$ cat src/rtl/matrix_frame_fetch_pkg.sv
// Shared definitions for the matrix frame fetcher: register map, STATUS layout, FSM states.
package matrix_frame_fetch_pkg;

  // Slave register indices
  localparam int unsigned REG_FRAME_ADDR = 0;
  localparam int unsigned REG_STATUS     = 1;

  // STATUS bit positions
  localparam int unsigned ST_PENDING = 0;
  localparam int unsigned ST_BUSY    = 1;
  localparam int unsigned ST_ERR     = 2;
  localparam int unsigned ST_ROW_LSB = 5;

  typedef enum logic [2:0] {
    S_IDLE,
    S_LATCH,
    S_REQ,
    S_ACK,
    S_PRESENT
  } fetch_state_e;

  // Pack the STATUS word from its fields
  function automatic logic [15:0] status_word(input logic [3:0] row, input logic err,
                                              input logic busy, input logic pending);
    logic [15:0] w;
    w = '0;
    w[ST_PENDING]        = pending;
    w[ST_BUSY]           = busy;
    w[ST_ERR]            = err;
    w[ST_ROW_LSB +: 4]   = row;
    return w;
  endfunction

endpackage

$ cat src/rtl/matrix_frame_fetch_regs.sv
// Wishbone slave register file: FRAME_ADDR (pending page) and read-only STATUS.
// Ports: clk/rst, Wishbone slave (s_*), swap_i clears pending when the fetcher adopts the page,
// status_i is the live STATUS word, pending_addr_o/pending_o expose the queued page.
module matrix_regs
  import matrix_frame_fetch_pkg::*;
#(
  parameter int unsigned DATA_WIDTH  = 16,
  parameter int unsigned RESET_FRAME = 0
) (
  input  logic                  clk,
  input  logic                  rst,
  input  logic [1:0]            s_adr_i,
  input  logic [DATA_WIDTH-1:0] s_dat_i,
  output logic [DATA_WIDTH-1:0] s_dat_o,
  input  logic                  s_we_i,
  input  logic                  s_stb_i,
  input  logic                  s_cyc_i,
  output logic                  s_ack_o,
  input  logic                  swap_i,
  input  logic [15:0]           status_i,
  output logic [DATA_WIDTH-1:0] pending_addr_o,
  output logic                  pending_o
);

  logic                  ack_q;
  logic [DATA_WIDTH-1:0] dat_q;
  logic [DATA_WIDTH-1:0] pending_addr_q;
  logic                  pending_q;
  logic                  req_c;

  assign req_c = s_cyc_i & s_stb_i & ~ack_q;

  // Register access; a write in the swap cycle re-arms pending (set wins over clear)
  always_ff @(posedge clk or posedge rst) begin
    if (rst) begin
      ack_q          <= 1'b0;
      dat_q          <= '0;
      pending_addr_q <= DATA_WIDTH'(RESET_FRAME);
      pending_q      <= 1'b0;
    end else begin
      ack_q <= req_c;
      if (swap_i) pending_q <= 1'b0;
      if (req_c) begin
        if (s_we_i) begin
          if (s_adr_i == 2'(REG_FRAME_ADDR)) begin
            pending_addr_q <= s_dat_i;
            pending_q      <= 1'b1;
          end
        end else begin
          case (s_adr_i)
            2'(REG_FRAME_ADDR): dat_q <= pending_addr_q;
            2'(REG_STATUS):     dat_q <= DATA_WIDTH'(status_i);
            default:            dat_q <= '0;
          endcase
        end
      end
    end
  end

  assign s_ack_o        = ack_q;
  assign s_dat_o        = dat_q;
  assign pending_addr_o = pending_addr_q;
  assign pending_o      = pending_q;

endmodule

$ cat src/rtl/matrix_frame_fetch.sv
// Fetches the active frame from shared RAM (Wishbone master) and streams RGB565 pixels
// row-major to the LED scan driver. Page swaps happen only at frame start.
// Ports: clk/rst, Wishbone slave s_* (FRAME_ADDR/STATUS), Wishbone master m_* (classic reads),
// frame_req start pulse, pixel stream px_data/px_row/px_col/px_last/px_valid/px_ready.
module matrix_frame_fetch
  import matrix_frame_fetch_pkg::*;
#(
  parameter int unsigned ADDRESS_WIDTH = 16,
  parameter int unsigned DATA_WIDTH    = 16,
  parameter int unsigned COLS          = 20,
  parameter int unsigned ROWS          = 15,
  parameter int unsigned MAX_WAIT      = 8,
  parameter int unsigned RESET_FRAME   = 0
) (
  input  logic                     clk,
  input  logic                     rst,
  input  logic [1:0]               s_adr_i,
  input  logic [DATA_WIDTH-1:0]    s_dat_i,
  output logic [DATA_WIDTH-1:0]    s_dat_o,
  input  logic                     s_we_i,
  input  logic                     s_stb_i,
  input  logic                     s_cyc_i,
  output logic                     s_ack_o,
  output logic [ADDRESS_WIDTH-1:0] m_adr_o,
  input  logic [DATA_WIDTH-1:0]    m_dat_i,
  output logic                     m_we_o,
  output logic [1:0]               m_sel_o,
  output logic                     m_stb_o,
  output logic                     m_cyc_o,
  input  logic                     m_ack_i,
  output logic [2:0]               m_cti_o,
  input  logic                     frame_req,
  output logic [DATA_WIDTH-1:0]    px_data,
  output logic [3:0]               px_row,
  output logic [4:0]               px_col,
  output logic                     px_last,
  output logic                     px_valid,
  input  logic                     px_ready
);

  localparam int unsigned AW     = ADDRESS_WIDTH;
  localparam int unsigned WAIT_W = $clog2(MAX_WAIT + 1);

  fetch_state_e            state_q;
  logic [AW-1:0]           active_q;
  logic [AW-1:0]           m_adr_q;
  logic                    m_stb_q;
  logic [3:0]              row_q;
  logic [4:0]              col_q;
  logic [WAIT_W-1:0]       wait_q;
  logic                    err_q;
  logic [DATA_WIDTH-1:0]   px_data_q;
  logic                    px_last_q;
  logic                    px_valid_q;

  logic [DATA_WIDTH-1:0]   pending_addr_w;
  logic                    pending_w;
  logic                    swap_c;
  logic                    last_c;
  logic [AW-1:0]           pix_off_c;
  logic [15:0]             status_c;

  assign swap_c    = (state_q == S_LATCH) & pending_w;
  assign last_c    = (row_q == 4'(ROWS - 1)) && (col_q == 5'(COLS - 1));
  assign pix_off_c = AW'({row_q, col_q, 1'b0});
  assign status_c  = status_word(row_q, err_q, state_q != S_IDLE, pending_w);

  matrix_regs #(
    .DATA_WIDTH  (DATA_WIDTH),
    .RESET_FRAME (RESET_FRAME)
  ) u_regs (
    .clk            (clk),
    .rst            (rst),
    .s_adr_i        (s_adr_i),
    .s_dat_i        (s_dat_i),
    .s_dat_o        (s_dat_o),
    .s_we_i         (s_we_i),
    .s_stb_i        (s_stb_i),
    .s_cyc_i        (s_cyc_i),
    .s_ack_o        (s_ack_o),
    .swap_i         (swap_c),
    .status_i       (status_c),
    .pending_addr_o (pending_addr_w),
    .pending_o      (pending_w)
  );

  // Fetch FSM with master port and pixel stream registers
  always_ff @(posedge clk or posedge rst) begin
    if (rst) begin
      state_q    <= S_IDLE;
      active_q   <= AW'(RESET_FRAME);
      m_adr_q    <= '0;
      m_stb_q    <= 1'b0;
      row_q      <= '0;
      col_q      <= '0;
      wait_q     <= '0;
      err_q      <= 1'b0;
      px_data_q  <= '0;
      px_last_q  <= 1'b0;
      px_valid_q <= 1'b0;
    end else begin
      case (state_q)
        S_IDLE: begin
          if (frame_req) state_q <= S_LATCH;
        end
        S_LATCH: begin
          if (pending_w) active_q <= AW'(pending_addr_w);
          row_q   <= '0;
          col_q   <= '0;
          state_q <= S_REQ;
        end
        S_REQ: begin
          m_adr_q <= active_q + pix_off_c;
          m_stb_q <= 1'b1;
          wait_q  <= '0;
          state_q <= S_ACK;
        end
        S_ACK: begin
          if (m_ack_i) begin
            px_data_q  <= m_dat_i;
            m_stb_q    <= 1'b0;
            px_valid_q <= 1'b1;
            px_last_q  <= last_c;
            state_q    <= S_PRESENT;
          end else if (wait_q == WAIT_W'(MAX_WAIT - 1)) begin
            // No ack within MAX_WAIT strobe cycles: emit a black pixel and flag it
            px_data_q  <= '0;
            err_q      <= 1'b1;
            m_stb_q    <= 1'b0;
            px_valid_q <= 1'b1;
            px_last_q  <= last_c;
            state_q    <= S_PRESENT;
          end else begin
            wait_q <= wait_q + 1'b1;
          end
        end
        S_PRESENT: begin
          if (px_ready) begin
            px_valid_q <= 1'b0;
            px_last_q  <= 1'b0;
            if (last_c) begin
              state_q <= S_IDLE;
            end else begin
              if (col_q == 5'(COLS - 1)) begin
                col_q <= '0;
                row_q <= row_q + 1'b1;
              end else begin
                col_q <= col_q + 1'b1;
              end
              state_q <= S_REQ;
            end
          end
        end
        default: state_q <= S_IDLE;
      endcase
    end
  end

  assign m_adr_o  = m_adr_q;
  assign m_stb_o  = m_stb_q;
  assign m_cyc_o  = m_stb_q;
  assign m_we_o   = 1'b0;
  assign m_sel_o  = 2'b11;
  assign m_cti_o  = 3'b000;
  assign px_data  = px_data_q;
  assign px_row   = row_q;
  assign px_col   = col_q;
  assign px_last  = px_last_q;
  assign px_valid = px_valid_q;

endmodule

$ cat config.mk
export PLATFORM = asap7
export DESIGN_NAME = matrix_frame_fetch
export DESIGN_NICKNAME = d
export VERILOG_FILES = /design/src/rtl/matrix_frame_fetch_pkg.sv /design/src/rtl/matrix_frame_fetch_regs.sv /design/src/rtl/matrix_frame_fetch.sv
export SDC_FILE = /design/constraint.sdc
export NUM_CORES = 1
export LEC_CHECK = 0
export BUFFER_PORTS_ARGS = -buffer_cell BUFx2_ASAP7_75t_R
export CELL_PAD_IN_SITES_DETAIL_PLACEMENT = 0
export CELL_PAD_IN_SITES_GLOBAL_PLACEMENT = 2
export CORE_UTILIZATION = 38
export CORNER = TC
export CTS_CLUSTER_SIZE = 25
export DETAILED_ROUTE_END_ITERATION = 10
export HOLD_SLACK_MARGIN = 2.0
export PLACE_DENSITY = 0.82
export SLEW_MARGIN = 30
export SYNTH_ARGS = -nofsm -noshare
export SYNTH_HDL_FRONTEND = slang
export SYNTH_HIERARCHICAL = 1
export SYNTH_MINIMUM_KEEP_SIZE = 0
export SYNTH_SLANG_ARGS = --single-unit
export TNS_END_PERCENT = 20
$ cat constraint.sdc
# times in ps, capacitances in fF
create_clock -name clk -period 410 [get_ports clk]
set_input_delay 0 -clock clk [delete_from_list [all_inputs] [get_ports clk]]
set_output_delay 0 -clock clk [all_outputs]
set_load 2 [all_outputs]
# Yosys cells after proc, flatten, opt, wreduce, memory -nomap -nowiden
# Cells that the tools add are included.
# word_totals
ff_bits	102
output_inout_bits	68
in_bits	42
# op_classes
mux	34
n_bitwise	6
addsub	4
eq_ne	15
n_reduce_logical	19
# op_table
cell	count
two-way mux 16 bit	2
case mux 16 bit (2 select lines)	1
two-way mux 4 bit	5
AND reduction 3 bit	6
adder 16 x 10 -> 16 bit	1
case mux 4 bit (2 select lines)	2
two-way mux 5 bit	3
case mux 3 bit (5 select lines)	1
two-way mux 3 bit	4
!= test 2 bit (second input constant)	6
two-way mux 1 bit	11
case mux 5 bit (2 select lines)	1
adder 4 x 1 -> 4 bit (second input constant)	2
AND reduction 2 bit	4
nonzero test 2 bit	4
equality test 3 x 2 -> 1 bit (second input constant)	2
case mux 1 bit (2 select lines)	3
adder 5 x 1 -> 5 bit (second input constant)	1
equality test 5 bit (second input constant)	1
equality test 4 x 3 -> 1 bit (second input constant)	1
equality test 4 bit (second input constant)	1
AND reduction 4 bit	1
bitwise AND 1 bit	3
equality test 3 x 1 -> 1 bit (second input constant)	1
9 further kinds	11

# Depth between registers and ports, before layout
# Gate-level depths: netlist of run 1.
# logic_depth
ltp_word	6
depth_mapped	9

# Hierarchy
# Netlist of run 1, hierarchy kept.
# by_module_without_submodules
module	seq_area_each_um2	cells_each	n_inst	area_per_inst_um2
matrix_frame_fetch	25.777	400	1	56.614
matrix_regs	12.889	203	1	28.650

# Worst setup path after synthesis of run 1
# OpenSTA, ideal clock, no wires.
# synth_path
kind	register to register
startpoint	reg col_q[1], in the netlist px_col[1]
endpoint	reg m_adr_q[11], in the netlist m_adr_o[11]
setup_time_ps	18.8
t_arrival_ps	305.5
path_stages_with_launch	10
required_time_ps	391.2
path_buffers	1
synth_period_minus_slack_ps	324.3
slack_ps	85.7
cell_sequence	DFFASRHQNx1 > BUFx6f > INVx1 > FAx1 > MAJx2 > MAJx2 > OA21x2 > OA21x2 > XOR2x2 > OA21x2
# synth_between
elab_chain_cells	1
# synth_lines
item	line	rtl
start: declaration	matrix_frame_fetch.sv:49	logic [4:0] col_q;
start signal: assignment	matrix_frame_fetch.sv:148	col_q <= col_q + 1'b1;
adder 16 x 10 -> 16 bit	matrix_frame_fetch.sv:113	m_adr_q <= active_q + pix_off_c;
end signal: assignment	matrix_frame_fetch.sv:113	
end: declaration	matrix_frame_fetch.sv:46	logic [AW-1:0] m_adr_q;
# No other way between the ends.
# A chain may end at the register's enable or synchronous reset.

# Final worst setup path of run 1
# layout_path
startpoint	reg col_q[0], in the netlist px_col[0]
endpoint	reg m_adr_q[11], in the netlist m_adr_o[11]
# The elaborated chain is that of the path after synthesis.

==> flow_summary.json, run 1 <==
{
  "diodes": 0,
  "vias": 6470,
  "n_fill_cell": 1228,
  "max_stage_delay_ps": 95,
  "cts_sinks": 102,
  "start_util_pct": 38.5,
  "wirelength_um": 1830,
  "cp.arrival_ps": 417,
  "cts_max_path_buffers": 2,
  "maxSlewViolCount": 0,
  "h-tree-depth": 3,
  "final_cell_area_sq_um": 109,
  "wl_per_cell_um": 1.75,
  "hpwl_um": 1280,
  "multiInputGateArea_sq_um": 36.5,
  "cp_top_family": "adder cells",
  "cpMostUsedCell": "OA21x2",
  "setup_tns_ps": 0,
  "worst_pin_slew_ps": 204,
  "nNetsFinal": 976,
  "place_congestion": 0.557,
  "p_per_area_nw_per_um2": 12500,
  "setup_viol": 0,
  "postCtsSetupBuffers": 0,
  "drc": 0,
  "crit_type": "reg -> reg",
  "leakage_uw": 0.0787,
  "hold_class": "in -> reg",
  "start_kind": "flop",
  "grt_pass1_wl_um": 2990,
  "period_share_pct": 88.5,
  "path_cells": "NOR2x1 -> FAx1 -> MAJx2 -> MAJx2 -> OA21x2 -> OA21x2 -> XOR2x2 -> OA21x2",
  "mostFrequentLayoutCell": "BUFx2",
  "drt_iter0_drc": 146,
  "die_area_sq_um": 288,
  "rsz0062_at_grt": "no",
  "final_cell_mix": "BUFx2 (247), INVx1 (112), TIEHIx1 (104)",
  "layout.cells.non_filler": 1048,
  "grt_max_degree": 44,
  "die_h_um": 17.0,
  "async_flop_share_pct": 100,
  "io_buffers": 103,
  "areaGrowthSynthToFinish_pct": 28.4,
  "synthTopCellsByArea": "DFFASRHQNx1 (45%), INVx1 (5.8%), OA21x2 (5.0%)",
  "synth_top_area_share_pct": 45.3,
  "fin_hold_ws_ps": 8.28,
  "min_path_cells": 4,
  "root_buffer": "BUFx4",
  "numPlacedInstances": 888,
  "postPlaceCellArea_sq_um": 96.8,
  "cp_slowest_cell": "DFFASRHQNx1",
  "vdd_drop_max_uv": 3250,
  "grt_usage_pct": 7.94,
  "clk_pin_slew_ps": 38,
  "std_cell_rows": 55,
  "regArea_sq_um": 38.7,
  "drive_gt1_share_pct": 44.7,
  "path_buf_inv": 0,
  "crit_fanout": 9,
  "finalCriticalPeriod_ps": 363,
  "dr.pass1.iters": 3,
  "drv_cap": 0,
  "synth.distinct_cells": 45,
  "slew_headroom_pct": 36.1,
  "status": "completed",
  "ios": 110,
  "cp_num_cells": 8,
  "r2r_slack_ps": 47,
  "clock_latency_ps": 71,
  "yosysWarnings": 33,
  "overflow": 0,
  "tritoncts": "done",
  "skew_ps": 6.94,
  "synth_top_flop_cell": "DFFASRHQNx1",
  "cp-end-kind": "flop",
  "yosysSeqAreaShare_pct": 45.3,
  "yosysTopAreaCell": "DFFASRHQNx1",
  "max_freq_mhz": 2750,
  "vias_per_cell": 6.17,
  "r2r_cells": 8,
  "synth_seq_cells": 102,
  "core_sq_um": 221,
  "hold_violations": 0,
  "syn-instance-count": 603,
  "avgSynthCellArea_sq_um": 0.141,
  "syn_area_sq_um": 85.3,
  "die_x_um": 17.0,
  "antenna_left": 0,
  "required_ps": 464,
  "grt_pass1_vias": 6072,
  "numCtsBuffers": 9
}
-- cell families after synthesis --
kind of cell             after synthesis  synth area share (%)
AO/OA/AOI/OAI                        152                  20.8
XOR/XNOR                              20                  3.83
adder cells (fa/ha/maj)                8                  1.32
buffers and inverters                164                  11.6
flip-flops                           102                  45.3
other                                  3                 0.154
AND/OR/NAND/NOR                      154                  16.9
-- final cells by class --
type | instances | share of cell area [%]
Clock buffer | 9 | 0.839
Sequential cell | 102 | 35.3
Inverter | 114 | 4.59
Clock inverter | 7 | 1.19
Tap cell | 110 | 2.93
Tie cell | 117 | 4.67
Timing Repair Buffer | 255 | 17.1
Multi-Input combinational cell | 334 | 33.4
-- cell usage after synthesis (6+ instances only) --
library cell / instances
NOR2x1: 25
AND3x1: 12
OR3x1: 10
BUFx2: 33
OR2x2: 7
AOI21x1: 20
INVx1: 113
OR4x1: 8
MAJx2: 7
AND4x1: 16
NAND2x1: 41
AND2x2: 24
AO21x1: 16
BUFx3: 9
OAI21x1: 8
AO22x2: 13
DFFASRHQNx1: 102
OA21x2: 42
XOR2x2: 6
OA211x2: 25
AO32x1: 17
XNOR2x2: 10
-- flip-flops by register name, indices dropped and copies added, names as in the netlist --
| signal | count |
|---|---|
| active_q | 16 |
| u_regs/s_dat_o | 16 |
| px_col | 5 |
| px_last | 1 |
| u_regs/pending_o | 1 |
| u_regs/pending_addr_o | 16 |
| m_adr_o | 16 |
| px_row | 4 |
| state_q | 3 |
| wait_q | 4 |
| px_data | 16 |
| err_q | 1 |
| m_cyc_o | 1 |
| px_valid | 1 |
| u_regs/s_ack_o | 1 |
-- final timing paths --
path,startpoint,to
setup reg to reg,px_col[0],m_adr_o[11]
hold / removal,s_we_i,u_regs/pending_addr_o[14]
min in group asynchronous,rst,m_adr_o[1]
hold reg to reg,u_regs/pending_o,u_regs/pending_o
max in group asynchronous,rst,px_col[2]
setup / recovery,px_col[0],m_adr_o[11]
-- metrics by stage --
stage               util (%)  power, uW  worst slack [ps]
CTS                     49.4       1380              47.8
global route            49.5       1430              36.7
global placement        43.7       1160              65.6
detailed placement      43.7       1160              57.3
floorplan                  -       1050              85.7
finish                  49.5       1370              47.0
-- power breakdown --
part	total (uW)	internal [uW]	switching (uW)
clock network	176	54.6	122
logic	695	357	338
registers	501	405	95.3
total	1370	817	555
-- metal layers --
metal | wire [um] | track usage (%)
M7 | 0 | 0
M6 | 0 | 0
M5 | 51 | 1.94
M4 | 152 | 2.57
M3 | 890 | 15.8
M2 | 736 | 18.5
-- repair_timing --
| action | CTS | global route |
|---|---|---|
| hold buffers | 143 | 1 |
| setup endpoints to repair | 0 | 0 |
| hold endpoints to repair | 135 | 4 |
| resized for setup | 0 | 0 |
-- tightest hold or removal path, cell delays in order --
cell and delay, ps:
BUFx2 35, AND4x1 37, BUFx2 18, AOI21x1 7
(Power assumes the default switching activity.)
==> run 2: changes to the inputs <==
--- a/config.mk
+++ b/config.mk
@@ -6,14 +6,15 @@
 export NUM_CORES = 1
 export LEC_CHECK = 0
 export BUFFER_PORTS_ARGS = -buffer_cell BUFx2_ASAP7_75t_R
+export CAP_MARGIN = 10
 export CELL_PAD_IN_SITES_DETAIL_PLACEMENT = 0
 export CELL_PAD_IN_SITES_GLOBAL_PLACEMENT = 2
-export CORE_UTILIZATION = 38
+export CORE_UTILIZATION = 34
 export CORNER = TC
 export CTS_CLUSTER_SIZE = 25
 export DETAILED_ROUTE_END_ITERATION = 10
 export HOLD_SLACK_MARGIN = 2.0
-export PLACE_DENSITY = 0.82
+export PLACE_DENSITY = 0.77
 export SLEW_MARGIN = 30
 export SYNTH_ARGS = -nofsm -noshare
 export SYNTH_HDL_FRONTEND = slang
==> constraint.sdc (replaced) <==
# times in ps, capacitances in fF
create_clock -name clk -period 320 [get_ports clk]
set_input_delay 0 -clock clk [delete_from_list [all_inputs] [get_ports clk]]
set_output_delay 0 -clock clk [all_outputs]
set_load 2 [all_outputs]
==> flow_summary.json, run 2 (synthesized netlist as in run 1, its figures left out) <==
{
  "status": "complete, but fails checks",
  "failed_checks": "setup timing",
  "hpwl_um": 1360,
  "numPlacedInstances": 915,
  "h-tree-depth": 3,
  "slew_headroom_pct": 53.6,
  "ios": 110,
  "cp_slowest_cell": "DFFASRHQNx1",
  "vias_per_cell": 6.04,
  "max_freq_mhz": 3110,
  "grt_pass1_wl_um": 3060,
  "vdd_drop_max_uv": 5190,
  "post-route-util_pct": 44.9,
  "finalCriticalPeriod_ps": 321,
  "period_share_pct": 100,
  "r2r_cells": 8,
  "crit_type": "reg -> reg",
  "drt_iter0_drc": 95,
  "drc": 0,
  "clk_pin_slew_ps": 33,
  "drv_cap": 0,
  "hold_violations": 0,
  "die_x_um": 17.8,
  "place_congestion": 0.541,
  "cp.arrival_ps": 372,
  "cp-end-kind": "flop",
  "drive_gt1_share_pct": 45.7,
  "setup_ws_ps": -1.40,
  "overflow": 0,
  "path_cells": "NOR2x2 -> FAx1 -> MAJx2 -> MAJx2 -> OA21x2 -> OA21x2 -> XOR2x2 -> OA21x2",
  "cts_sinks": 102,
  "die_h_um": 17.8,
  "grt_usage_pct": 7.24,
  "wl_per_cell_um": 1.75,
  "io_buffers": 103,
  "cpMostUsedCell": "OA21x2",
  "worst_pin_slew_ps": 148,
  "mostFrequentLayoutCell": "BUFx2",
  "std_cell_rows": 58,
  "dr.pass1.iters": 3,
  "setup_viol": 1,
  "antenna_left": 0,
  "core_sq_um": 247,
  "skew_ps": 5.56,
  "required_ps": 371,
  "diodes": 0,
  "clock_latency_ps": 69,
  "root_buffer": "BUFx4",
  "max_stage_delay_ps": 79,
  "grt_max_degree": 41,
  "areaGrowthSynthToFinish_pct": 30.1,
  "rsz0062_at_grt": "yes",
  "start_kind": "flop",
  "regArea_sq_um": 38.7,
  "die_area_sq_um": 318,
  "p_per_area_nw_per_um2": 16100,
  "layout.cells.non_filler": 1067,
  "crit_fanout": 5,
  "multiInputGateArea_sq_um": 36.6,
  "wirelength_um": 1870,
  "cts_max_path_buffers": 2,
  "start_util_pct": 34.5,
  "nNetsFinal": 989,
  "leakage_uw": 0.0818,
  "final_cell_mix": "BUFx2 (238), INVx1 (110), TIEHIx1 (104)",
  "tritoncts": "done",
  "numCtsBuffers": 9,
  "maxSlewViolCount": 0,
  "vias": 6443,
  "hold_class": "in -> async",
  "grt_pass1_vias": 6211,
  "n_fill_cell": 1302
}
run 2: cell types whose count changed in the layout (fill, tap and decap cells not counted), moves of 2 or more:
cell and delta:
BUFx3 +20, BUFx2 -9, INVx3 +3, BUFx6f +2, INVx1 -2, INVx2 +2, INVx6 -2
run 2: per-layer routing:
metal | part of all wire (%) | global-route usage [%] | routed length [um]
M2 | 43 | 17.5 | 795
M3 | 49 | 14.3 | 908
M4 | 6.2 | 2.06 | 115
M5 | 2.5 | 1.72 | 47
M6 | 0 | 0 | 0
M7 | 0 | 0 | 0
run 2: layout make-up:
class,count,share of cell area [%]
clock inverters,7,1.01
inverters,114,4.56
repair buffers,268,18.1
tie cells,117,4.61
clock buffers,9,0.828
well taps,116,3.05
flip-flops and latches,102,34.8
multi-input cells,334,33.0
run 2: worst paths after layout:
kind	startpoint	to	slack, ps
worst min register to register	u_regs/pending_o	u_regs/pending_o	56
max in group asynchronous	rst	u_regs/s_dat_o[11]	204
worst min-delay path	rst	px_col[2]	6
min in group clk	s_we_i	u_regs/pending_addr_o[7]	10
worst max register to register	active_q[1]	m_adr_o[11]	-1
worst max-delay path	active_q[1]	m_adr_o[11]	-1
run 2: through the flow:
| stage | TNS, ps | hold WS, ps | power (uW) | area (sq um) | worst slack (ps) |
|---|---|---|---|---|---|
| floorplan | 0 | 10.1 | 1350 | 90.3 | 4.94 |
| global placement | 0 | 27.3 | 1520 | 99.0 | 7.67 |
| detailed placement | 0 | 27.5 | 1530 | 99.0 | 2.29 |
| CTS | -2.02 | 5.01 | 1790 | 111 | -2.02 |
| global route | -16.8 | 5.29 | 1860 | 111 | -8.27 |
| finish | -1.40 | 6.10 | 1780 | 111 | -1.40 |
run 2: report_power, final:
part           total (uW)  switching [uW]  internal (uW)
Clock                 208             143           64.8
Sequential            624             104            520
Combinational         952             463            489
run 2: worst max-delay path: cells and delay by family, from the launching register on:
kind	cells	cell delay, ps
AOI/OAI and AO/OA	3	80
DFF	1	79
and+or+nand+nor	1	19
adders and majority gates	3	92
xor gates and xnor gates	1	33
run 2: timing repair:
| item | CTS | global route |
|---|---|---|
| hold buffers | 135 | 0 |
| pin swaps | 2 | 0 |
| setup buffers | 1 | 0 |
| endpoints found under the hold margin | 104 | 0 |
| setup endpoints to repair | 2 | 3 |
| resized for setup | 1 | 0 |
| cloned | 0 | 0 |
==> run 3: changes to the inputs <==
--- a/config.mk
+++ b/config.mk
@@ -15,6 +15,7 @@
 export DETAILED_ROUTE_END_ITERATION = 10
 export HOLD_SLACK_MARGIN = 2.0
 export PLACE_DENSITY = 0.77
+export SKIP_LAST_GASP = 1
 export SLEW_MARGIN = 30
 export SYNTH_ARGS = -nofsm -noshare
 export SYNTH_HDL_FRONTEND = slang
==> flow_summary.json, run 3 (synthesized netlist as in run 1, its figures left out) <==
{
  "status": "complete, but fails checks",
  "failed_checks": "setup timing",
  "multiInputGateArea_sq_um": 36.6,
  "period_share_pct": 100,
  "cp_top_family": "adder cells",
  "max_stage_delay_ps": 79,
  "r2r_end": "m_adr_o[11]",
  "std_cell_rows": 58,
  "drt_iter0_drc": 107,
  "cpMostUsedCell": "OA21x2",
  "p_per_area_nw_per_um2": 16100,
  "dr.pass1.iters": 2,
  "cp-end-kind": "flop",
  "required_ps": 371,
  "place_ws_ps": 2.29,
  "grt_pass1_vias": 6211,
  "wl_per_cell_um": 1.75,
  "cp_slowest_cell": "DFFASRHQNx1",
  "n_fill_cell": 1302,
  "hold_violations": 0,
  "hold_class": "in -> async",
  "setup_viol": 1,
  "tritoncts": "done",
  "endpoint": "m_adr_o[11]",
  "root_buffer": "BUFx4",
  "die_area_sq_um": 318,
  "io_buffers": 103,
  "path_buf_inv": 0,
  "overflow": 0,
  "ios": 110,
  "drive_gt1_share_pct": 45.7,
  "final_cell_mix": "BUFx2 (238), INVx1 (110), TIEHIx1 (104)",
  "leakage_uw": 0.0818,
  "die_h_um": 17.8,
  "vias": 6473,
  "place_congestion": 0.541,
  "regArea_sq_um": 38.7,
  "total_power_uw": 1780,
  "clock_latency_ps": 69,
  "rr_startpoint": "active_q[1]",
  "areaGrowthSynthToFinish_pct": 30.1,
  "worst_pin_slew_ps": 150,
  "setup_ws_ps": -1.26,
  "antenna_left": 0,
  "wirelength_um": 1870,
  "grt_usage_pct": 7.24,
  "crit_fanout": 5,
  "mostFrequentLayoutCell": "BUFx2",
  "path_cells": "NOR2x2 -> FAx1 -> MAJx2 -> MAJx2 -> OA21x2 -> OA21x2 -> XOR2x2 -> OA21x2",
  "max_freq_mhz": 3110,
  "slew_headroom_pct": 53.2,
  "cts_max_path_buffers": 2,
  "clk_pin_slew_ps": 33,
  "cp_num_cells": 8,
  "finalCriticalPeriod_ps": 321,
  "core_sq_um": 247,
  "rsz0062_at_grt": "yes",
  "vdd_drop_max_uv": 5180,
  "drc": 0,
  "start_util_pct": 34.5,
  "crit_path_start": "active_q[1]",
  "cts_sinks": 102,
  "diodes": 0,
  "grt_max_degree": 41,
  "crit_type": "reg -> reg",
  "r2r_slack_ps": -1,
  "numCtsBuffers": 9,
  "maxSlewViolCount": 0,
  "start_kind": "flop",
  "skew_ps": 5.63,
  "cp.arrival_ps": 372,
  "hpwl_um": 1360,
  "h-tree-depth": 3,
  "nNetsFinal": 989,
  "grt_pass1_wl_um": 3060,
  "vias_per_cell": 6.07,
  "die_x_um": 17.8,
  "drv_cap": 0,
  "r2r_cells": 8
}
run 3: how the worst min path moves through the flow:
| stage | depth (start not counted) | to | slack, ps |
|---|---|---|---|
| 6_report | 6 | px_col[2] | 6 |
| 5_1_grt | 6 | px_col[2] | 5 |
| 4_1_cts | 4 | px_data[6] | 5 |
| 3_5_place_dp | 2 | px_data[14] | 28 |
| 3_3_place_gp | 2 | px_data[14] | 27 |
| 2_1_floorplan | 1 | px_data[14] | 10 |
run 3: layer usage:
layer  wire length, um  GRT usage [%]  vias up
M2                 793           17.5     3596
M6                   0              0        0
M5                  47           1.72        0
M4                 118           2.06       54
M1                   -              -     2537
M7                   0              0        -
M3                 907           14.3      286
run 3: layout make-up:
cell class,count,area share [%]
multi-input combinational,334,33.0
tap,116,3.05
timing repair buffer,268,18.1
sequential,102,34.8
tie,117,4.61
inverter,114,4.56
clock inverter,7,1.01
clock buffer,9,0.828
run 3: worst reg2reg max path, stage delays in order (launching register included):
cell and delay, ps:
DFFASRHQNx1 79, NOR2x2 20, FAx1 27, MAJx2 35, MAJx2 30, OA21x2 32
OA21x2 28, XOR2x2 33, OA21x2 20
run 3: repair_timing:
item | in CTS | in global routing
gates resized for setup | 1 | 0
setup buffers | 1 | 0
pin swaps | 2 | 0
endpoints found under the hold margin | 104 | 0
setup endpoints to repair | 2 | 3
hold buffers | 135 | 0
cloned | 0 | 0
run 3: power by group:
group	internal [uW]	switching (uW)	total (uW)	leakage (uW)
clock network	64.8	143	208	0.00191
logic	489	462	952	0.0618
registers	520	104	623	0.0181
total	1070	709	1780	0.0818
run 3: metrics by stage:
step	hold WS (ps)	area (sq um)	utilization [%]	std cells	TNS, ps
2_1_floorplan	10.1	90.3	-	717	0
3_3_place_gp	27.3	99.0	40.1	915	0
3_5_place_dp	27.5	99.0	40.1	915	0
4_1_cts	5.01	111	44.9	1067	-2.02
5_1_grt	5.29	111	44.9	1067	-16.8
6_report	6.08	111	44.9	1067	-1.26
